This run uses the IHP SG13G2 PDK with a modified .lib file. The gates' delay, capacitance and power values were changed, so the results differ from those of the original IHP SG13G2. The other PDK files (.lef, .gds, wire RC) are unchanged.

## src/rtl/filter_ctrl_pkg.sv

```systemverilog
// Shared types and widths for the filter stream controller.
//   state_e : raster sequencer states
//   cfg_t   : frame configuration captured at frame boundaries
//   cfg_valid() : a frame can only start with nonzero width and height
package filter_ctrl_pkg;

  localparam int unsigned LineSizeMax   = 4096;
  localparam int unsigned FrameLinesMax = 4096;
  localparam int unsigned PixelW        = 8;
  localparam int unsigned BlankW        = 12;
  localparam int unsigned WidthW        = $clog2(LineSizeMax + 1);
  localparam int unsigned HeightW       = $clog2(FrameLinesMax + 1);

  typedef enum logic [1:0] {
    S_IDLE,
    S_LINE,
    S_HBLANK,
    S_VBLANK
  } state_e;

  typedef struct packed {
    logic [WidthW-1:0]  width;
    logic [HeightW-1:0] height;
    logic [BlankW-1:0]  gap;
    logic [BlankW-1:0]  hblank;
    logic [BlankW-1:0]  vblank;
    logic               bypass;
  } cfg_t;

  function automatic logic cfg_valid(input logic [WidthW-1:0]  width,
                                     input logic [HeightW-1:0] height);
    return (width != '0) && (height != '0);
  endfunction

endpackage

```

## src/rtl/filter_ctrl_blank_cnt.sv

```systemverilog
// Loadable down-counter used for the pixel gap and the line/frame blanking.
//   clk, rst_n  : clock, synchronous active-low reset
//   clear_i     : force count to zero (highest priority)
//   load_i      : load load_val_i
//   load_val_i  : value to load
//   last_o      : count is 0 or equals LastAt; with LastAt=1 a load of 0 or 1
//                 both give a single-cycle interval
module filter_ctrl_blank_cnt
  import filter_ctrl_pkg::*;
#(
  parameter int unsigned Width  = BlankW,
  parameter int unsigned LastAt = 1
) (
  input  logic             clk,
  input  logic             rst_n,
  input  logic             clear_i,
  input  logic             load_i,
  input  logic [Width-1:0] load_val_i,
  output logic             last_o
);

  logic [Width-1:0] cnt_q, cnt_d;

  always_comb begin
    cnt_d = cnt_q;
    if (clear_i) begin
      cnt_d = '0;
    end else if (load_i) begin
      cnt_d = load_val_i;
    end else if (cnt_q != '0) begin
      cnt_d = cnt_q - Width'(1);
    end
  end

  always_ff @(posedge clk) begin
    if (!rst_n) begin
      cnt_q <= '0;
    end else begin
      cnt_q <= cnt_d;
    end
  end

  assign last_o = (cnt_q == '0) || (cnt_q == Width'(LastAt));

endmodule

```

## src/rtl/filter_stream_ctrl.sv

```systemverilog
// Frame sequencer feeding the 5x5 filters: turns a valid/ready pixel stream into
// a de/hs/vs raster with programmable size, per-pixel gap and blanking. All cfg
// is captured only at frame boundaries. Size parameters must match the package
// defaults, which size the shadow configuration.
//   clk, rst_n        : clock, synchronous active-low reset
//   enable_i          : run frames (checked at frame boundaries only)
//   cfg_*_i           : width, height, gap, hblank, vblank, bypass request
//   di_i/valid_i      : source pixel; ready_o accepts it
//   do_o/de_o/hs_o/vs_o : registered raster to the filter
//   bypass_o          : latched bypass for the filter
//   busy_o            : frame in progress
//   frame_done_o      : pulse on the last frame-blank cycle
//   cfg_err_o         : pulse when enabled with zero width or height
module filter_stream_ctrl
  import filter_ctrl_pkg::*;
#(
  parameter int unsigned LINE_SIZE_MAX   = LineSizeMax,
  parameter int unsigned FRAME_LINES_MAX = FrameLinesMax,
  parameter int unsigned PIXEL_WIDTH     = PixelW,
  parameter int unsigned BLANK_WIDTH     = BlankW
) (
  input  logic                                 clk,
  input  logic                                 rst_n,
  input  logic                                 enable_i,
  input  logic [$clog2(LINE_SIZE_MAX+1)-1:0]   cfg_width_i,
  input  logic [$clog2(FRAME_LINES_MAX+1)-1:0] cfg_height_i,
  input  logic [BLANK_WIDTH-1:0]               cfg_gap_i,
  input  logic [BLANK_WIDTH-1:0]               cfg_hblank_i,
  input  logic [BLANK_WIDTH-1:0]               cfg_vblank_i,
  input  logic                                 cfg_bypass_i,
  input  logic [PIXEL_WIDTH-1:0]               di_i,
  input  logic                                 valid_i,
  output logic                                 ready_o,
  output logic [PIXEL_WIDTH-1:0]               do_o,
  output logic                                 de_o,
  output logic                                 hs_o,
  output logic                                 vs_o,
  output logic                                 bypass_o,
  output logic                                 busy_o,
  output logic                                 frame_done_o,
  output logic                                 cfg_err_o
);

  localparam int unsigned XW = $clog2(LINE_SIZE_MAX + 1);
  localparam int unsigned YW = $clog2(FRAME_LINES_MAX + 1);

  state_e                 state_q, state_d;
  cfg_t                   cfg_q, cfg_d, cfg_in;
  logic [XW-1:0]          x_q, x_d, x_max;
  logic [YW-1:0]          y_q, y_d, y_max;
  logic [PIXEL_WIDTH-1:0] do_q, do_d;
  logic                   de_q, de_d;
  logic                   hs_q, hs_d;
  logic                   vs_q, vs_d;
  logic                   busy_q, busy_d;
  logic                   frame_done_q, frame_done_d;
  logic                   cfg_err_q, cfg_err_d;

  logic                   cfg_ok, start, xfer;
  logic                   gap_idle, gap_load, gap_clear;
  logic                   blk_last, blk_load;
  logic [BLANK_WIDTH-1:0] blk_val;

  assign cfg_in = '{width:  cfg_width_i,
                    height: cfg_height_i,
                    gap:    cfg_gap_i,
                    hblank: cfg_hblank_i,
                    vblank: cfg_vblank_i,
                    bypass: cfg_bypass_i};
  assign cfg_ok = cfg_valid(cfg_width_i, cfg_height_i);

  // Compares use the shadow copy; width/height are never zero once latched.
  assign x_max = XW'(cfg_q.width) - XW'(1);
  assign y_max = YW'(cfg_q.height) - YW'(1);

  assign ready_o = (state_q == S_LINE) && gap_idle;
  assign xfer    = ready_o && valid_i;

  // Gap: ready again once the count reaches zero, giving G idle cycles.
  filter_ctrl_blank_cnt #(
    .Width  (BLANK_WIDTH),
    .LastAt (0)
  ) u_gap_cnt (
    .clk        (clk),
    .rst_n      (rst_n),
    .clear_i    (gap_clear),
    .load_i     (gap_load),
    .load_val_i (cfg_q.gap),
    .last_o     (gap_idle)
  );

  // Shared by line and frame blanking; a load of 0 still lasts one cycle.
  filter_ctrl_blank_cnt #(
    .Width  (BLANK_WIDTH),
    .LastAt (1)
  ) u_blank_cnt (
    .clk        (clk),
    .rst_n      (rst_n),
    .clear_i    (1'b0),
    .load_i     (blk_load),
    .load_val_i (blk_val),
    .last_o     (blk_last)
  );

  always_comb begin
    state_d      = state_q;
    cfg_d        = cfg_q;
    x_d          = x_q;
    y_d          = y_q;
    do_d         = do_q;
    de_d         = 1'b0;
    frame_done_d = 1'b0;
    cfg_err_d    = 1'b0;
    gap_load     = 1'b0;
    gap_clear    = 1'b0;
    blk_load     = 1'b0;
    blk_val      = cfg_q.hblank;
    start        = 1'b0;

    unique case (state_q)
      S_IDLE: begin
        if (enable_i) begin
          if (cfg_ok) start = 1'b1;
          else        cfg_err_d = 1'b1;
        end
      end
      S_LINE: begin
        if (xfer) begin
          de_d     = 1'b1;
          do_d     = di_i;
          gap_load = 1'b1;
          if (x_q == x_max) begin
            blk_load = 1'b1;
            if (y_q == y_max) begin
              blk_val = cfg_q.vblank;
              state_d = S_VBLANK;
            end else begin
              y_d     = y_q + YW'(1);
              state_d = S_HBLANK;
            end
          end else begin
            x_d = x_q + XW'(1);
          end
        end
      end
      S_HBLANK: begin
        if (blk_last) begin
          x_d     = '0;
          state_d = S_LINE;
        end
      end
      S_VBLANK: begin
        if (blk_last) begin
          frame_done_d = 1'b1;
          state_d      = S_IDLE;
          if (enable_i) begin
            if (cfg_ok) start = 1'b1;
            else        cfg_err_d = 1'b1;
          end
        end
      end
      default: state_d = S_IDLE;
    endcase

    if (start) begin
      state_d   = S_LINE;
      cfg_d     = cfg_in;
      x_d       = '0;
      y_d       = '0;
      gap_clear = 1'b1;
    end
  end

  // hs/vs follow the state one cycle late so they line up with registered de.
  assign hs_d   = (state_q != S_LINE);
  assign vs_d   = (state_q == S_LINE) || (state_q == S_HBLANK);
  assign busy_d = (state_d != S_IDLE);

  always_ff @(posedge clk) begin
    if (!rst_n) begin
      state_q      <= S_IDLE;
      cfg_q        <= '0;
      x_q          <= '0;
      y_q          <= '0;
      do_q         <= '0;
      de_q         <= 1'b0;
      hs_q         <= 1'b1;
      vs_q         <= 1'b0;
      busy_q       <= 1'b0;
      frame_done_q <= 1'b0;
      cfg_err_q    <= 1'b0;
    end else begin
      state_q      <= state_d;
      cfg_q        <= cfg_d;
      x_q          <= x_d;
      y_q          <= y_d;
      do_q         <= do_d;
      de_q         <= de_d;
      hs_q         <= hs_d;
      vs_q         <= vs_d;
      busy_q       <= busy_d;
      frame_done_q <= frame_done_d;
      cfg_err_q    <= cfg_err_d;
    end
  end

  assign do_o         = do_q;
  assign de_o         = de_q;
  assign hs_o         = hs_q;
  assign vs_o         = vs_q;
  assign bypass_o     = cfg_q.bypass;
  assign busy_o       = busy_q;
  assign frame_done_o = frame_done_q;
  assign cfg_err_o    = cfg_err_q;

endmodule

```

## config.mk

```make
export PLATFORM = ihp-sg13g2
export DESIGN_NAME = filter_stream_ctrl
export DESIGN_NICKNAME = d
export VERILOG_FILES = /design/src/rtl/filter_ctrl_pkg.sv /design/src/rtl/filter_ctrl_blank_cnt.sv /design/src/rtl/filter_stream_ctrl.sv
export SDC_FILE = /design/constraint.sdc
export NUM_CORES = 1
export LEC_CHECK = 0
export ABC_AREA = 1
export BUFFER_PORTS_ARGS = -buffer_cell sg13g2_buf_2
export CAP_MARGIN = 20
export CORE_MARGIN = 25
export CORE_UTILIZATION = 40
export CTS_BUF_LIST = sg13g2_buf_16
export CTS_CLUSTER_DIAMETER = 150
export CTS_CLUSTER_SIZE = 7
export DETAILED_ROUTE_END_ITERATION = 7
export LIB_FILES = /design/modified/sg13g2_stdcell_typ_1p20V_25C.lib
export SYNTH_ARGS = -nofsm -noshare
export SYNTH_HDL_FRONTEND = slang
export SYNTH_SLANG_ARGS = --single-unit
```

## constraint.sdc

```tcl
create_clock -name clk -period 1.9 [get_ports clk]
set_input_delay 0.285 -clock clk [delete_from_list [all_inputs] [get_ports clk]]
set_output_delay 0.285 -clock clk [all_outputs]
set_load 0.05 [all_outputs]
```

## ihp-sg13g2_excerpts/config.mk

```make
# Excerpt of ihp-sg13g2/config.mk
# A value set with ?= is a default, which the design's own settings replace.
export DONT_USE_CELLS += \
sg13g2_lgcp_1 \
sg13g2_sighold \
sg13g2_slgcp_1 \
sg13g2_dfrbp_2
export IO_PLACER_V ?= Metal2
export IO_PLACER_H ?= Metal3
export MIN_ROUTING_LAYER    ?= Metal2
export MAX_ROUTING_LAYER    ?= Metal5
```

## ihp-sg13g2_excerpts/tech.lef

```lef
# Excerpt of ihp-sg13g2/lef/sg13g2_tech.lef
LAYER Metal1
  TYPE ROUTING ;
  DIRECTION HORIZONTAL ;
  PITCH 0.42 ;
  WIDTH 0.16 ;
END Metal1
LAYER Metal2
  TYPE ROUTING ;
  DIRECTION VERTICAL ;
  PITCH 0.48 ;
  WIDTH 0.20 ;
END Metal2
LAYER Metal3
  TYPE ROUTING ;
  DIRECTION HORIZONTAL ;
  PITCH 0.42 ;
  WIDTH 0.20 ;
END Metal3
LAYER Metal4
  TYPE ROUTING ;
  DIRECTION VERTICAL ;
  PITCH 0.48 ;
  WIDTH 0.20 ;
END Metal4
LAYER Metal5
  TYPE ROUTING ;
  DIRECTION HORIZONTAL ;
  PITCH 0.42 ;
  WIDTH 0.20 ;
END Metal5
# Excerpt of ihp-sg13g2/lef/sg13g2_stdcell.lef
SITE CoreSite
  CLASS CORE ;
  SIZE 0.48 BY 3.78 ;
END CoreSite
```

## ihp-sg13g2_excerpts/setRC.tcl

```tcl
# Excerpt of ihp-sg13g2/setRC.tcl
# Resistance in kohm and capacitance in pF, per um of wire. Final timing uses extracted values instead.
set_layer_rc -layer Metal2 -resistance 2.53519E-03 -capacitance 1.69121E-04
set_layer_rc -layer Metal3 -resistance 1.54329E-03 -capacitance 1.82832E-04
set_layer_rc -layer Metal4 -resistance 6.31424E-04 -capacitance 1.66454E-04
set_layer_rc -layer Metal5 -resistance 6.84051E-04 -capacitance 8.57431E-05
set_wire_rc -signal -resistance 2.07259E-03 -capacitance 1.73072E-04
set_wire_rc -clock -resistance 2.48603E-03 -capacitance 1.44812E-04
```

## ihp-sg13g2_excerpts/modified/cells.lib

```liberty
/* modified .lib: these are not the original PDK's values */
/* An excerpt, not the whole library; the values are the modified ones that the flow read. Cells:
   for some kinds of gate, the type with the most total area after synthesis (run 1). Some cells of
   the worst setup path after layout (run 1) are included. Delay tables are given for some arcs of
   that path, cut to the rows and columns near its slews and loads. The other tables are samples,
   cut to their first index points. Everything else is left out. */
/* /design/modified/sg13g2_stdcell_typ_1p20V_25C.lib (modified) */
library (sg13g2_stdcell_typ_1p20V_25C) {
  delay_model : table_lookup;
  capacitive_load_unit (1,pf);
  leakage_power_unit : "1pW";
  time_unit : "1ns";
  voltage_unit : "1V";
  input_threshold_pct_fall : 50;
  input_threshold_pct_rise : 50;
  nom_voltage : 1.2;
  output_threshold_pct_fall : 50;
  output_threshold_pct_rise : 50;
  slew_lower_threshold_pct_fall : 20;
  slew_lower_threshold_pct_rise : 20;
  slew_upper_threshold_pct_fall : 80;
  slew_upper_threshold_pct_rise : 80;
  power_lut_template (POWER_7x7ds1) {
    variable_1 : input_transition_time;
    variable_2 : total_output_net_capacitance;
  }
  lu_table_template (TIMING_DELAY_7x7ds1) {
    variable_1 : input_net_transition;
    variable_2 : total_output_net_capacitance;
  }
  power_lut_template (passive_POWER_7x1ds1) {
    variable_1 : input_transition_time;
  }
  cell (sg13g2_a21oi_1) {
    area : 9.072;
    cell_leakage_power : 119.056;
    pin (Y) {
      direction : "output";
      function : "!((A1*A2)+B1)";
      timing () {
        related_pin : "A1";
        timing_sense : negative_unate;
        timing_type : combinational;
        cell_rise (TIMING_DELAY_7x7ds1) {
          index_1 ("0.0186, 0.0966, 0.174");
          index_2 ("0.001, 0.0234, 0.039");
          values ( \
            "0.0614524, 0.234101, 0.352044", \
            "0.0951686, 0.276622, 0.395121", \
            "0.113625, 0.312372, 0.432379" \
          );
        }
      }
    }
    pin (A1) {
      direction : "input";
      capacitance : 0.00244128;
      rise_capacitance : 0.0024186;
      fall_capacitance : 0.00246396;
    }
    pin (A2) {
      direction : "input";
      capacitance : 0.00247009;
      rise_capacitance : 0.00250761;
      fall_capacitance : 0.00243256;
    }
    pin (B1) {
      direction : "input";
      capacitance : 0.00233141;
      rise_capacitance : 0.00238853;
      fall_capacitance : 0.00227431;
    }
  }
  cell (sg13g2_buf_1) {
    area : 7.2576;
    cell_leakage_power : 115.833;
    pin (X) {
      direction : "output";
      function : "A";
    }
    pin (A) {
      direction : "input";
      capacitance : 0.00165227;
      rise_capacitance : 0.00167369;
      fall_capacitance : 0.00163086;
    }
  }
  cell (sg13g2_buf_8) {
    area : 23.5872;
    pin (X) {
      direction : "output";
      function : "A";
      timing () {
        related_pin : "A";
        timing_sense : positive_unate;
        timing_type : combinational;
        cell_fall (TIMING_DELAY_7x7ds1) {
          index_1 ("0.0186, 0.0966, 0.174");
          index_2 ("0.001, 0.1872");
          values ( \
            "0.0460198, 0.0938663", \
            "0.0731445, 0.121874", \
            "0.091204, 0.141513" \
          );
        }
      }
    }
    pin (A) {
      direction : "input";
      capacitance : 0.00625302;
      rise_capacitance : 0.00635746;
      fall_capacitance : 0.00614859;
    }
  }
  cell (sg13g2_dfrbpq_1) {
    area : 48.9888;
    cell_leakage_power : 490.095;
    pin (Q) {
      direction : "output";
      function : "IQ";
    }
    pin (CLK) {
      direction : "input";
      capacitance : 0.00246502;
      rise_capacitance : 0.00264272;
      fall_capacitance : 0.00225769;
      internal_power () {
        rise_power (passive_POWER_7x1ds1) {
          index_1 ("0.0186, 0.0966, 0.174");
          values ( \
            "0.0110468, 0.0106605, 0.0106869" \
          );
        }
      }
    }
    pin (D) {
      direction : "input";
      capacitance : 0.00126346;
      rise_capacitance : 0.00125448;
      fall_capacitance : 0.00127245;
    }
    pin (RESET_B) {
      direction : "input";
      capacitance : 0.00452713;
      rise_capacitance : 0.00453597;
      fall_capacitance : 0.00451976;
    }
    ff (IQ,IQN) {
      clear : "RESET_B'";
      clocked_on : "CLK";
      next_state : "D";
    }
  }
  cell (sg13g2_dfrbpq_2) {
    area : 50.8032;
    pin (Q) {
      direction : "output";
      function : "IQ";
      timing () {
        related_pin : "CLK";
        timing_sense : non_unate;
        timing_type : rising_edge;
        cell_fall (TIMING_DELAY_7x7ds1) {
          index_1 ("0.0186, 0.0966");
          index_2 ("0.001, 0.0468, 0.078");
          values ( \
            "0.175136, 0.240627, 0.277439", \
            "0.214592, 0.280008, 0.31686" \
          );
        }
      }
    }
    pin (CLK) {
      direction : "input";
      capacitance : 0.00247336;
      rise_capacitance : 0.00265137;
      fall_capacitance : 0.00226568;
    }
    pin (D) {
      direction : "input";
      capacitance : 0.00126672;
      rise_capacitance : 0.00125786;
      fall_capacitance : 0.00127558;
    }
    pin (RESET_B) {
      direction : "input";
      capacitance : 0.00456634;
      rise_capacitance : 0.00457556;
      fall_capacitance : 0.00455866;
    }
    ff (IQ,IQN) {
      clear : "RESET_B'";
      clocked_on : "CLK";
      next_state : "D";
    }
  }
  cell (sg13g2_inv_1) {
    area : 5.4432;
    cell_leakage_power : 57.9629;
    pin (Y) {
      direction : "output";
      function : "!(A)";
    }
    pin (A) {
      direction : "input";
      capacitance : 0.00243733;
      rise_capacitance : 0.00248132;
      fall_capacitance : 0.00239335;
    }
  }
  cell (sg13g2_inv_8) {
    area : 18.144;
    pin (Y) {
      direction : "output";
      function : "!(A)";
      timing () {
        related_pin : "A";
        timing_sense : negative_unate;
        timing_type : combinational;
        cell_rise (TIMING_DELAY_7x7ds1) {
          index_1 ("0.0186, 0.0966");
          index_2 ("0.001, 0.1872");
          values ( \
            "0.0218845, 0.113401", \
            "0.0402665, 0.1702" \
          );
        }
      }
    }
    pin (A) {
      direction : "input";
      capacitance : 0.0190831;
      rise_capacitance : 0.0194243;
      fall_capacitance : 0.0187419;
    }
  }
  cell (sg13g2_nand2_1) {
    area : 7.2576;
    cell_leakage_power : 73.121;
    pin (Y) {
      direction : "output";
      function : "!(A*B)";
    }
    pin (A) {
      direction : "input";
      capacitance : 0.00219331;
      rise_capacitance : 0.00222501;
      fall_capacitance : 0.00216161;
    }
    pin (B) {
      direction : "input";
      capacitance : 0.00226337;
      rise_capacitance : 0.00235298;
      fall_capacitance : 0.00217375;
    }
  }
  cell (sg13g2_nand3_1) {
    area : 9.072;
    pin (Y) {
      direction : "output";
      function : "!(A*B*C)";
      timing () {
        related_pin : "C";
        timing_sense : negative_unate;
        timing_type : combinational;
        cell_fall (TIMING_DELAY_7x7ds1) {
          index_1 ("0.0186, 0.0966, 0.174");
          index_2 ("0.001, 0.0234");
          values ( \
            "0.0685813, 0.231016", \
            "0.0994715, 0.268516", \
            "0.119867, 0.30022" \
          );
        }
      }
    }
    pin (A) {
      direction : "input";
      capacitance : 0.00218863;
      rise_capacitance : 0.00221596;
      fall_capacitance : 0.00216129;
    }
    pin (B) {
      direction : "input";
      capacitance : 0.00228721;
      rise_capacitance : 0.00236733;
      fall_capacitance : 0.00220709;
    }
    pin (C) {
      direction : "input";
      capacitance : 0.00226417;
      rise_capacitance : 0.00235619;
      fall_capacitance : 0.00217215;
    }
  }
  cell (sg13g2_nor2_1) {
    area : 7.2576;
    cell_leakage_power : 89.5574;
    pin (Y) {
      direction : "output";
      function : "!(A+B)";
      internal_power () {
        related_pin : "B";
        rise_power (POWER_7x7ds1) {
          index_1 ("0.0186, 0.0966, 0.174");
          index_2 ("0.001, 0.0234, 0.039");
          values ( \
            "0.00161027, 0.00191146, 0.00191327", \
            "0.00155014, 0.00172886, 0.00175447", \
            "0.00166122, 0.00171292, 0.00172664" \
          );
        }
      }
    }
    pin (A) {
      direction : "input";
      capacitance : 0.0031319;
      rise_capacitance : 0.00310255;
      fall_capacitance : 0.00316126;
    }
    pin (B) {
      direction : "input";
      capacitance : 0.00300663;
      rise_capacitance : 0.00308255;
      fall_capacitance : 0.0029307;
    }
  }
  cell (sg13g2_nor2_2) {
    area : 10.8864;
    pin (Y) {
      direction : "output";
      function : "!(A+B)";
      timing () {
        related_pin : "B";
        timing_sense : negative_unate;
        timing_type : combinational;
        cell_rise (TIMING_DELAY_7x7ds1) {
          index_1 ("0.0186, 0.0966");
          index_2 ("0.001, 0.0234");
          values ( \
            "0.0260912, 0.0834264", \
            "0.0433313, 0.111923" \
          );
        }
      }
    }
    pin (A) {
      direction : "input";
      capacitance : 0.00597742;
      rise_capacitance : 0.00593033;
      fall_capacitance : 0.00602451;
    }
    pin (B) {
      direction : "input";
      capacitance : 0.00577245;
      rise_capacitance : 0.00592365;
      fall_capacitance : 0.00562124;
    }
  }
  cell (sg13g2_o21ai_1) {
    area : 9.072;
    cell_leakage_power : 122.841;
    pin (Y) {
      direction : "output";
      function : "!((A1+A2)*B1)";
      timing () {
        related_pin : "A1";
        timing_sense : negative_unate;
        timing_type : combinational;
        cell_rise (TIMING_DELAY_7x7ds1) {
          index_1 ("0.0186, 0.0966, 0.174");
          index_2 ("0.001, 0.0234, 0.039");
          values ( \
            "0.0561469, 0.187847, 0.278027", \
            "0.0800926, 0.215067, 0.305484", \
            "0.0956626, 0.238363, 0.329111" \
          );
        }
      }
      internal_power () {
        related_pin : "B1";
        rise_power (POWER_7x7ds1) {
          index_1 ("0.0186, 0.0966, 0.174");
          index_2 ("0.001, 0.0234, 0.039");
          values ( \
            "0.00158805, 0.00206962, 0.00206247", \
            "0.00144423, 0.0018483, 0.00188484", \
            "0.00158327, 0.00171265, 0.00184052" \
          );
        }
      }
    }
    pin (A1) {
      direction : "input";
      capacitance : 0.00262981;
      rise_capacitance : 0.00270206;
      fall_capacitance : 0.00255756;
    }
    pin (A2) {
      direction : "input";
      capacitance : 0.00260567;
      rise_capacitance : 0.00275148;
      fall_capacitance : 0.00245985;
    }
    pin (B1) {
      direction : "input";
      capacitance : 0.00250351;
      rise_capacitance : 0.0025737;
      fall_capacitance : 0.00243332;
    }
  }
  cell (sg13g2_or4_1) {
    area : 14.5152;
    cell_leakage_power : 131.556;
    pin (X) {
      direction : "output";
      function : "(A+B+C+D)";
      timing () {
        related_pin : "A";
        timing_sense : positive_unate;
        timing_type : combinational;
        cell_rise (TIMING_DELAY_7x7ds1) {
          index_1 ("0.0186, 0.0966");
          index_2 ("0.001, 0.0234");
          values ( \
            "0.051338, 0.104265", \
            "0.0840788, 0.13689" \
          );
        }
      }
    }
    pin (A) {
      direction : "input";
      capacitance : 0.00284664;
      rise_capacitance : 0.00286112;
      fall_capacitance : 0.00283215;
    }
    pin (B) {
      direction : "input";
      capacitance : 0.00274687;
      rise_capacitance : 0.00278548;
      fall_capacitance : 0.00270827;
    }
    pin (C) {
      direction : "input";
      capacitance : 0.00271083;
      rise_capacitance : 0.00276691;
      fall_capacitance : 0.00265476;
    }
    pin (D) {
      direction : "input";
      capacitance : 0.00262052;
      rise_capacitance : 0.00273523;
      fall_capacitance : 0.00250581;
    }
  }
  cell (sg13g2_tiehi) {
    area : 7.2576;
    cell_leakage_power : 59.8081;
    pin (L_HI) {
      direction : "output";
      function : "1";
    }
  }
  cell (sg13g2_xnor2_1) {
    area : 14.5152;
    cell_leakage_power : 122.703;
    pin (Y) {
      direction : "output";
      function : "!(A^B)";
      timing () {
        related_pin : "A";
        timing_sense : non_unate;
        timing_type : combinational;
        cell_rise (TIMING_DELAY_7x7ds1) {
          index_1 ("0.0186, 0.0966, 0.174");
          index_2 ("0.001, 0.0234");
          values ( \
            "0.0467806, 0.160317", \
            "0.0704665, 0.187981", \
            "0.0851806, 0.211876" \
          );
        }
      }
    }
    pin (A) {
      direction : "input";
      capacitance : 0.00489096;
      rise_capacitance : 0.00491983;
      fall_capacitance : 0.00486208;
    }
    pin (B) {
      direction : "input";
      capacitance : 0.00442683;
      rise_capacitance : 0.00444536;
      fall_capacitance : 0.0044083;
    }
  }
}
```

(results with the modified .lib)
**Use of the excerpt's cells after synthesis (run 1)**

Cells by type:

| cell | number | area of all instances (um^2) |
|---|---|---|
| dfrbpq_1 | 129 | 6,319.6 |
| nor2_1 | 139 | 1,008.8 |
| o21ai_1 | 98 | 889.1 |
| xnor2_1 | 59 | 856.4 |
| inv_1 | 141 | 767.5 |
| a21oi_1 | 77 | 698.5 |
| nand2_1 | 56 | 406.4 |
| buf_1 | 34 | 246.8 |
| nor2_2 | 10 | 108.9 |
| nand3_1 | 10 | 90.7 |
| buf_8 | 3 | 70.8 |
| or4_1 | 1 | 14.5 |
| tiehi | 1 | 7.3 |
| other types (16) | 168 | 1,734.6 |
| all cells | 926 | 13,219.7 |

**Slew, load and delay along the final worst setup path (run 1)**

Loads are pin plus wire capacitance. Wire resistance can move a delay away from a plain table lookup.

- Kind: reg-to-reg
- Clock arrival at the launching flip-flop: 0.1782 ns

Arc by arc:

| cell | pins | edges | input wire delay (ns) | input transition (ns) | fanout | output load (pF) | arc delay (ns) |
|---|---|---|---|---|---|---|---|
| dfrbpq_2 | CLK to Q | rise to fall | 0.0000 | 0.0136 | 2 | 0.0107 | 0.1864 |
| nor2_2 | A to Y | fall to rise | 0.0002 | 0.0315 | 2 | 0.0109 | 0.0615 |
| nand2b_2 | B to Y | rise to fall | 0.0002 | 0.0527 | 2 | 0.0136 | 0.0804 |
| nor2_2 | A to Y | fall to rise | 0.0002 | 0.0675 | 2 | 0.0091 | 0.0671 |
| nand2b_1 | B to Y | rise to fall | 0.0001 | 0.0482 | 2 | 0.0112 | 0.1099 |
| nor2_2 | B to Y | fall to rise | 0.0002 | 0.0930 | 2 | 0.0064 | 0.0591 |
| buf_2 | A to X | rise to rise | 0.0001 | 0.0471 | 1 | 0.0102 | 0.0612 |
| nand2b_2 | B to Y | rise to fall | 0.0002 | 0.0239 | 2 | 0.0106 | 0.0607 |
| nor2_2 | A to Y | fall to rise | 0.0001 | 0.0551 | 2 | 0.0114 | 0.0697 |
| nand2_2 | A to Y | rise to fall | 0.0002 | 0.0561 | 2 | 0.0118 | 0.0765 |
| nor2_2 | A to Y | fall to rise | 0.0000 | 0.0619 | 2 | 0.0087 | 0.0644 |
| nand2_2 | A to Y | rise to fall | 0.0001 | 0.0474 | 2 | 0.0115 | 0.0724 |
| nor3_2 | C to Y | fall to rise | 0.0002 | 0.0589 | 2 | 0.0143 | 0.1001 |
| nand2_2 | A to Y | rise to fall | 0.0003 | 0.1064 | 2 | 0.0201 | 0.1222 |
| buf_8 | A to X | fall to fall | 0.0005 | 0.0986 | 2 | 0.0227 | 0.0792 |
| inv_8 | A to Y | fall to rise | 0.0002 | 0.0192 | 3 | 0.0098 | 0.0264 |
| nand3_1 | C to Y | rise to fall | 0.0000 | 0.0174 | 1 | 0.0110 | 0.1402 |
| buf_2 | A to X | fall to fall | 0.0002 | 0.1412 | 2 | 0.0171 | 0.0973 |
| buf_8 | A to X | fall to fall | 0.0004 | 0.0303 | 8 | 0.0522 | 0.0631 |
| nor3_2 | C to Y | fall to rise | 0.0003 | 0.0248 | 1 | 0.0123 | 0.0834 |
| nor3_2 | B to Y | rise to fall | 0.0002 | 0.0940 | 1 | 0.0040 | 0.0478 |
| nor2b_1 | A to Y | fall to rise | 0.0000 | 0.0280 | 1 | 0.0016 | 0.0348 |

- Arrival: 1.9458 ns
- Data required time: 1.9526 ns
- Slack: 0.0068 ns

(results with the modified .lib)
==> impl_metrics.ini, run 1 <==
[run_status]
status = complete, but fails checks
violations = fanout limit

[floorplanning]
start_util_pct = 41.12
die_area_mm2 = 0.05373
row_count = 47
core_mm2 = 0.03215
nWellTaps = 0
die_h_um = 231.8
num_io_pins = 91
fp.dieW_um = 231.8

[cts]
cts-buffers-inserted = 49
path_clk_slew_ns = 0.01
clk_latency_ns = 0.18
cts-root-buf = buf_16
cts_max_level = 5
cts_max_path_buffers = 3
cts_sinks = 129
tritoncts = built

[pwr]
p_int_uw = 8357
irDropWorstVdd_v = 0.009542
comb_power_share_pct = 17.7
power.share.clock_pct = 42.1
p_sw_uw = 2166
seq_power_share_pct = 40.2
swShare_pct = 20.58
p_per_area_mw_per_mm2 = 571.1
p_leak_uw = 0.9976

[timing]
layout_min_cycle_time_ns = 1.893
worst_pin_slew_ns = 0.2650
finalCritPeriodShare_pct = 99.64
drv_fanout = 1
hold_violations = 0
rsz0062_at_grt = true
fin_skew_ns = 0.003563
drv_slew = 0
fmax_ghz = 0.5282
holdWs_ns = 0.2743
setup_tns_ns = 0
setup_viol = 0
slew_headroom_pct = 89.43

[logic_synthesis]
postSynthRegisterBits = 129
synth_warnings = 1
ys_top_cells_by_area = dfrbpq_1 48%, nor2_1 7.6%, o21ai_1 6.7%
avgSynthCellArea_um2 = 14.28
synth.largest_area_cell = dfrbpq_1
synth_top_cell_area_share_pct = 47.80
ys_seq_area_share_pct = 47.80
synth_cell_type_count = 29
syn-cell-area_mm2 = 0.01322
netlist_instances = 926

[drt]
viasPerCell = 5.223
wl_metal2_um = 15250
drcViolationCount = 0
routedWlPerCell_um = 21.04
wl_metal4_um = 843
vias = 6811
drt-initial-drc-count = 261
drt_wl_total_um = 27440
antenna_left = 0
top_layer_used = Metal5
drtPass1Iterations = 4
metal3_length_um = 11340

[global_route]
grt_use_total_pct = 6.774
grt_overflow_total = 0
grt_max_degree = 17
grt_pass1_wl_um = 42940
grt_pass1_vias = 6931
antenna_found_initial = 0

[placement]
hpwlAfterDp_um = 20010
dp_cells = 1180
place_area_mm2 = 0.01517
portBuffers = 90
place.gp.congestion = 0.4817

[critical_path]
critPathCaptureType = flop
cp_max_fo = 8
slowest_delay_ns = 0.19
crit_required_ns = 1.95
crit_path_top_delay_cell = dfrbpq_2
crit_path_start_kind = flop
arrival_ns = 1.95
cpMostUsedCell = nor2_2
worstSetupPathType = reg2reg
reg2reg_slack_ns = 0.007
crit_chain = nor2_2 -> nand2b_2 -> nor2_2 -> nand2b_1 -> nor2_2 -> buf_2 -> nand2b_2 -> nor2_2 -> nand2_2 -> nor2_2 -> nand2_2 -> nor3_2 -> nand2_2 -> buf_8 -> inv_8 -> nand3_1 -> buf_2 -> buf_8 -> nor3_2 -> nor3_2 -> nor2b_1

[final_layout]
drive_gt1_share_pct = 20.63
final_cells = 1304
fin_area_mm2 = 0.01843
diodes = 0
area_growth_pct = 39.39
utilization_pct = 57.32
nets = 1380

[job]
maxCapViolations = 0

[worst_hold_path]
hold_path.class = reg2reg
[repair_timing]
action / 4_1_cts / 5_1_grt
setup buffers: 65 / 30
pin swaps: 3 / 22
setup endpoints to repair: 27 / 95
gates resized for setup: 10 / 98
hold buffers: 0 / 0
[cells by family (layout without fill, tap and decap cells)]
logic type	Yosys count	after routing	share of synthesized area [%]
buf+inv	190	440	9.155
compound gates	176	176	12.11
flops	129	129	47.80
xor+xnor	72	72	7.906
simple gates	358	358	22.98
other cells	1	129	0.05490
[power by group through the flow]
| stage | clock (uW) | sequential [uW] | combinational [uW] |
|---|---|---|---|
| CTS | 4470 | 4220 | 1640 |
| detailed placement | 0 | 4230 | 1250 |
| finish | 4430 | 4230 | 1870 |
| floorplan | 0 | 4250 | 900 |
| global placement | 0 | 4230 | 1230 |
| global route | 4610 | 4250 | 2080 |
[metrics by stage]
step                      setup WS, ns  total power [uW]
after floorplan                 0.1001              5147
after detailed placement       -0.1800              5482
final                         0.006799             10520
after CTS                     0.005292             10320
after global placement         -0.1710              5456
after global routing           -0.1084             10940
[synthesized netlist by cell type, drive strengths merged]
| library cell | n |
|---|---|
| nor2 | 149 |
| inv | 143 |
| dfrbpq | 129 |
| o21ai | 98 |
| a21oi | 77 |
| nor3 | 77 |
| nand2 | 64 |
| xnor2 | 59 |
| buf | 47 |
| nor2b | 23 |
| nor4 | 13 |
| xor2 | 13 |
| nand2b | 11 |
| nand3 | 10 |
| nand3b | 5 |
| nand4 | 5 |
| a21o | 1 |
| or4 | 1 |
| tiehi | 1 |
[critical path, delay by kind of cell, from the launching register on]
family / cells / cell delay (ns)
AND/OR/NAND/NOR: 16 / 1.24
buffers and inverters: 5 / 0.33
flip-flops: 1 / 0.19
[final timing paths]
kind,start,endpoint,depth (start not counted)
setup reg to reg,u_gap_cnt.cnt_q[1]$_SDFFE_PP0P_,u_blank_cnt.cnt_q[9]$_SDFFE_PN0P_,21
hold / removal,u_gap_cnt.cnt_q[0]$_SDFFE_PP0P_,u_gap_cnt.cnt_q[0]$_SDFFE_PP0P_,1
hold reg to reg,u_gap_cnt.cnt_q[0]$_SDFFE_PP0P_,u_gap_cnt.cnt_q[0]$_SDFFE_PP0P_,1
setup / recovery,u_gap_cnt.cnt_q[1]$_SDFFE_PP0P_,u_blank_cnt.cnt_q[9]$_SDFFE_PN0P_,21
[per-layer routing]
layer	global-route usage (%)	vias up
Metal1	-	3690
Metal5	0	-
Metal2	17.27	2978
Metal3	10.25	141
Metal4	0.3604	2
[cells in the final DEF (no fill, tap or decap), drive strengths merged]
cell / instances
a21o: 1
a21oi: 77
buf: 296
dfrbpq: 129
inv: 144
nand2: 64
nand2b: 11
nand3: 10
nand3b: 5
nand4: 5
nor2: 149
nor2b: 23
nor3: 77
nor4: 13
o21ai: 98
or4: 1
tiehi: 129
xnor2: 59
xor2: 13
[cell type report]
| cell class | count | area, um^2 |
|---|---|---|
| Clock buffer | 49 | 2223 |
| Clock inverter | 1 | 5.443 |
| Fill cell | 1753 | 13720 |
| Inverter | 143 | 800.2 |
| Multi-Input combinational cell | 606 | 6020 |
| Sequential cell | 129 | 6330 |
| Tie cell | 129 | 936.2 |
| Timing Repair Buffer | 247 | 2112 |
[state kept, by name, summed over array words and instances (netlist names)]
name / count
busy_o: 1
do_o: 8
y_q: 13
u_blank_cnt.cnt_q: 12
frame_done_o: 1
cfg_q: 62
vs_o: 1
de_o: 1
cfg_err_o: 1
bypass_o: 1
x_q: 13
state_q: 2
hs_o: 1
u_gap_cnt.cnt_q: 12
(Power assumes the default switching activity.)
==> run 2, diff against run 1 <==
--- a/config.mk
+++ b/config.mk
@@ -15,6 +15,8 @@
 export CTS_CLUSTER_SIZE = 7
 export DETAILED_ROUTE_END_ITERATION = 7
 export LIB_FILES = /design/modified/sg13g2_stdcell_typ_1p20V_25C.lib
+export PLACE_DENSITY = 0.66
 export SYNTH_ARGS = -nofsm -noshare
 export SYNTH_HDL_FRONTEND = slang
 export SYNTH_SLANG_ARGS = --single-unit
+export TNS_END_PERCENT = 10
(results with the modified .lib)
==> impl_metrics.ini, run 2 (same netlist as run 1, synthesis figures left out) <==
[run_status]
status = complete, but fails checks
violations = fanout limit

[final_layout]
nets = 1335
diodes = 0
largest-register = cfg_q
utilization_pct = 55.40
final_cells = 1259
area_growth_pct = 34.72
drive_gt1_share_pct = 17.32
largest_registers = cfg_q: 62 flops, x_q: 13 flops, y_q: 13 flops
layout_commonest_cell = inv_1
largest_reg_flops = 62
mostFrequentLayoutCells = 142 x inv_1, 136 x nor2_1, 129 x tiehi

[pwr]
irDropWorstVdd_v = 0.01280
p_per_area_mw_per_mm2 = 561.6
p_leak_uw = 1.024

[critical_path]
critPathLaunch = cfg_q[50]$_SDFFE_PN0P_
worstSetupPathType = reg2reg
crit_path_start_kind = flop
r2r-start = cfg_q[50]$_SDFFE_PN0P_
critPathCaptureType = flop
crit_path_end = u_blank_cnt.cnt_q[6]$_SDFFE_PN0P_
reg2reg_slack_ns = 0.12
cp_max_fo = 3
crit_required_ns = 1.95
worst_r2r_endpoint = u_blank_cnt.cnt_q[6]$_SDFFE_PN0P_
arrival_ns = 1.82
rr_worst_depth = 17

[timing]
holdWs_ns = 0.2700
hold_violations = 0
layout_min_cycle_time_ns = 1.777
worst_pin_slew_ns = 0.2526
finalCritPeriodShare_pct = 93.52
drv_fanout = 1
fin_skew_ns = 0.01013
setup_tns_ns = 0
slew_headroom_pct = 89.93
fmax_ghz = 0.5628
setup_viol = 0
drv_slew = 0

[cts]
cts-root-buf = buf_16
cts-buffers-inserted = 49
clk_latency_ns = 0.18
cts_max_level = 5
hold_buffers = 0
cts_sinks = 129
cts_max_path_buffers = 3
path_clk_slew_ns = 0.01
tritoncts = built

[floorplanning]
num_io_pins = 91
nWellTaps = 0
core_mm2 = 0.03215
row_count = 47
start_util_pct = 41.12
die_h_um = 231.8
fp.dieW_um = 231.8
die_area_mm2 = 0.05373

[drt]
drt-initial-drc-count = 226
antenna_left = 0
routedWlPerCell_um = 20.41
drtPass1Iterations = 4
viasPerCell = 5.090
drcViolationCount = 0
drt_wl_total_um = 25700
vias = 6408

[global_route]
grt_pass1_vias = 6764
grt_overflow_total = 0
grt_max_degree = 17
grt_use_total_pct = 6.473
antenna_found_initial = 0
grt_pass1_wl_um = 41340

[worst_hold_path]
hold_path.class = in2reg

[placement]
hpwlAfterDp_um = 20060
portBuffers = 90
place.gp.congestion = 0.4839
dp_cells = 1194

[job]
maxCapViolations = 0
-- run 2: final cells by class --
type / instances / area, um^2
Clock buffer: 49 / 2223
Clock inverter: 1 / 5.443
Timing Repair Buffer: 202 / 1673
Inverter: 143 / 785.6
Tie cell: 129 / 936.2
Sequential cell: 129 / 6327
Multi-Input combinational cell: 606 / 5861
Fill cell: 1814 / 14340
-- run 2: worst min path at each step --
stage | start | end | slack, ns | cells after the start
final | rst_n | cfg_q[27]$_SDFFE_PN0P_ | 0.27 | 3
after global routing | cfg_gap_i[4] | cfg_q[29]$_SDFFE_PN0P_ | 0.24 | 3
after CTS | rst_n | cfg_q[27]$_SDFFE_PN0P_ | 0.22 | 3
after detailed placement | u_gap_cnt.cnt_q[0]$_SDFFE_PP0P_ | u_gap_cnt.cnt_q[0]$_SDFFE_PP0P_ | 0.28 | 1
after global placement | u_gap_cnt.cnt_q[0]$_SDFFE_PP0P_ | u_gap_cnt.cnt_q[0]$_SDFFE_PP0P_ | 0.27 | 1
after floorplan | u_gap_cnt.cnt_q[0]$_SDFFE_PP0P_ | u_gap_cnt.cnt_q[0]$_SDFFE_PP0P_ | 0.25 | 1
-- run 2: through the flow --
stage,total power (uW),worst slack (ns),area [um^2]
after floorplan,5147,0.1001,14160
after global placement,5474,0.1420,15270
after detailed placement,5496,0.04019,15270
after CTS,10000,0.006513,17510
after global routing,10390,-0.03094,17810
final,10000,0.1230,17810
-- run 2: routing by layer --
layer / up-vias / global-route usage, % / wire length (um)
Metal4: 0 / 0.02403 / 640
Metal5: - / 0 / 0
Metal1: 3595 / - / -
Metal2: 2739 / 16.29 / 14070
Metal3: 74 / 10.21 / 10990
-- run 2: worst max-delay path, cell delays in order, from the launching register on --
cell,delay [ns]
dfrbpq_1,0.18
nor2_2,0.07
nand3_1,0.15
buf_1,0.08
xnor2_1,0.09
xnor2_1,0.09
nor2_1,0.06
nand2_1,0.06
nor2_1,0.06
nand2_2,0.08
nor2b_1,0.07
nand2_2,0.09
buf_1,0.06
nor2_1,0.06
nand3_1,0.14
nor2_1,0.14
o21ai_1,0.10
nor2_1,0.07
-- run 2: timing repair --
| item | in CTS | in global routing |
|---|---|---|
| gates resized for setup | 2 | 42 |
| endpoints found under the setup margin | 2 | 61 |
| setup buffers | 0 | 15 |
| pin swaps | 0 | 13 |
-- run 2: power by group --
group / switching, uW / internal [uW]
clock: 1000 / 3440
sequential: 118 / 4100
combinational: 805 / 538
==> run 3, diff against run 2 <==
--- a/config.mk
+++ b/config.mk
@@ -7,7 +7,7 @@
 export LEC_CHECK = 0
 export ABC_AREA = 1
 export BUFFER_PORTS_ARGS = -buffer_cell sg13g2_buf_2
-export CAP_MARGIN = 20
+export CAP_MARGIN = 25
 export CORE_MARGIN = 25
 export CORE_UTILIZATION = 40
 export CTS_BUF_LIST = sg13g2_buf_16
@@ -15,7 +15,7 @@
 export CTS_CLUSTER_SIZE = 7
 export DETAILED_ROUTE_END_ITERATION = 7
 export LIB_FILES = /design/modified/sg13g2_stdcell_typ_1p20V_25C.lib
-export PLACE_DENSITY = 0.66
+export PLACE_DENSITY = 0.68
 export SYNTH_ARGS = -nofsm -noshare
 export SYNTH_HDL_FRONTEND = slang
 export SYNTH_SLANG_ARGS = --single-unit
==> constraint.sdc (replaced) <==
create_clock -name clk -period 1.5 [get_ports clk]
set_input_delay 0.225 -clock clk [delete_from_list [all_inputs] [get_ports clk]]
set_output_delay 0.225 -clock clk [all_outputs]
set_load 0.05 [all_outputs]
(results with the modified .lib)
==> impl_metrics.ini, run 3 (same netlist as run 1, synthesis figures left out) <==
[global_route]
grt_use_total_pct = 7.997
grt_overflow_total = 0
grt_max_degree = 17
antenna_found_initial = 0
grt_pass1_wl_um = 50720
grt_pass1_vias = 7865

[pwr]
irDropWorstVdd_v = 0.01342
power.share.clock_pct = 39.9
swShare_pct = 22.16
p_per_area_mw_per_mm2 = 695.4
p_sw_uw = 3166
p_leak_uw = 0.9071
comb_power_share_pct = 22.7
p_int_uw = 11120
seq_power_share_pct = 37.4

[timing]
finalCritPeriodShare_pct = 124.2
hold_violations = 0
drv_slew = 0
setup_tns_ns = -19.44
final.setup.worst_slack_ns = -0.3633
worst_pin_slew_ns = 0.2633
slew_headroom_pct = 89.50
drv_fanout = 1
fin_skew_ns = 0.005479
setup_viol = 63
fmax_ghz = 0.5367
layout_min_cycle_time_ns = 1.863
rsz0062_at_grt = true

[floorplanning]
row_count = 47
start_util_pct = 41.12
fp.dieW_um = 231.8
die_h_um = 231.8
core_mm2 = 0.03215
die_area_mm2 = 0.05373
num_io_pins = 91
nWellTaps = 0

[drt]
metal3_length_um = 12130
wl_metal2_um = 18330
viasPerCell = 5.063
routedWlPerCell_um = 21.17
drt_wl_total_um = 32010
wl_metal4_um = 1547
top_layer_used = Metal5
antenna_left = 0
drtPass1Iterations = 4
vias = 7655
drt-initial-drc-count = 370
drcViolationCount = 0

[placement]
hpwlAfterDp_um = 21340
portBuffers = 90
place.gp.congestion = 0.5013
dp_cells = 1328

[cts]
cts-buffers-inserted = 49
cts_max_level = 5
cts-root-buf = buf_16
cts_sinks = 129
clk_latency_ns = 0.18
cts_max_path_buffers = 3
tritoncts = built
path_clk_slew_ns = 0.01

[critical_path]
reg2reg_slack_ns = -0.36
worst_r2r_endpoint = x_q[5]$_SDFFE_PP0P_
critPathLaunch = u_gap_cnt.cnt_q[2]$_SDFFE_PP0P_
arrival_ns = 1.91
r2r-start = u_gap_cnt.cnt_q[2]$_SDFFE_PP0P_
worstSetupPathType = reg2reg
crit_required_ns = 1.55
cp_max_fo = 7
crit_path_start_kind = flop
slowest_delay_ns = 0.18
critPathCaptureType = flop
crit_path_top_delay_cell = dfrbpq_1
cpMostUsedCell = nor2_2
rr_worst_depth = 20
crit_chain = nand2b_2 -> nor2_2 -> nand2b_1 -> nor2_2 -> nand2b_2 -> nor2_2 -> nand2_2 -> nor2_2 -> nand2_2 -> nor3_2 -> nand2_2 -> buf_8 -> inv_8 -> buf_2 -> nor2_2 -> buf_2 -> buf_8 -> nor3_2 -> nor2_1 -> nor2_1

[final_layout]
largest_reg_flops = 62
final_cells = 1512
diodes = 0
largest-register = cfg_q
layout_commonest_cell = buf_1
area_growth_pct = 55.38
nets = 1588
drive_gt1_share_pct = 23.21
mostFrequentLayoutCells = 299 x buf_1, 138 x inv_1, 132 x buf_2
n_fill_cell = 1579
largest_registers = cfg_q: 62 flops, x_q: 13 flops, y_q: 13 flops

[worst_hold_path]
min_from = cfg_vblank_i[2]
hold_depth = 3
hold_path.class = in2reg
hold_end = cfg_q[3]$_SDFFE_PN0P_

[run_status]
violations = fanout limit, setup timing
status = complete, but fails checks

[job]
maxCapViolations = 0
[run 3: worst max path at each step]
stage / end / slack (ns) / cells past startpoint
3_3_place_gp: x_q[0]$_SDFFE_PP0P_ / -0.23 / 20
2_1_floorplan: u_blank_cnt.cnt_q[0]$_SDFFE_PN0P_ / -0.27 / 19
4_1_cts: y_q[12]$_SDFFE_PP0P_ / -0.12 / 18
3_5_place_dp: x_q[0]$_SDFFE_PP0P_ / -0.33 / 20
6_report: x_q[5]$_SDFFE_PP0P_ / -0.36 / 20
5_1_grt: y_q[1]$_SDFFE_PP0P_ / -0.49 / 19
[run 3: metal layers]
layer   vias up  GRT usage [%]
Metal1     4106              -
Metal2     3302          21.71
Metal3      245          11.12
Metal4        2         0.3364
Metal5        -              0
[run 3: critical path: cells and delay by family, from the launching register on]
family,cells,cell delay [ns]
buffers and inverters,5,0.28
flip-flops,1,0.18
AND/OR/NAND/NOR,15,1.26
[run 3: power by group through the flow]
stage               sequential [uW]  clock (uW)  combinational [uW]
floorplan                      5380           0                1160
global placement               5340           0                1790
detailed placement             5340           0                1840
CTS                            5330        5710                2800
global route                   5370        5910                3620
finish                         5340        5700                3240
[run 3: area by class of cell]
cell class | instances | area (um^2) | area share, %
inverters | 143 | 803.8 | 3.913
tie cells | 129 | 936.2 | 4.558
repair buffers | 455 | 3945 | 19.20
clock inverters | 1 | 5.443 | 0.02650
clock buffers | 49 | 2223 | 10.82
multi-input cells | 606 | 6301 | 30.68
flip-flops and latches | 129 | 6327 | 30.80
[run 3: stage by stage]
step / utilization [%] / setup WS, ns / instance area (um^2) / power [uW] / hold WS [ns]
2_1_floorplan: - / -0.2741 / 14240 / 6540 / 0.2664
3_3_place_gp: 50.88 / -0.2296 / 16360 / 7124 / 0.2915
3_5_place_dp: 50.88 / -0.3307 / 16360 / 7184 / 0.2986
4_1_cts: 62.73 / -0.1179 / 20170 / 13840 / 0.1955
5_1_grt: 63.89 / -0.4898 / 20540 / 14900 / 0.1972
6_report: 63.89 / -0.3633 / 20540 / 14280 / 0.2136
[run 3: repair_timing]
item,in CTS,in global routing
setup endpoints to repair,122,126
pin swaps,43,37
gates cloned,0,0
setup buffers,135,18
hold buffers,0,0
resized for setup,123,55
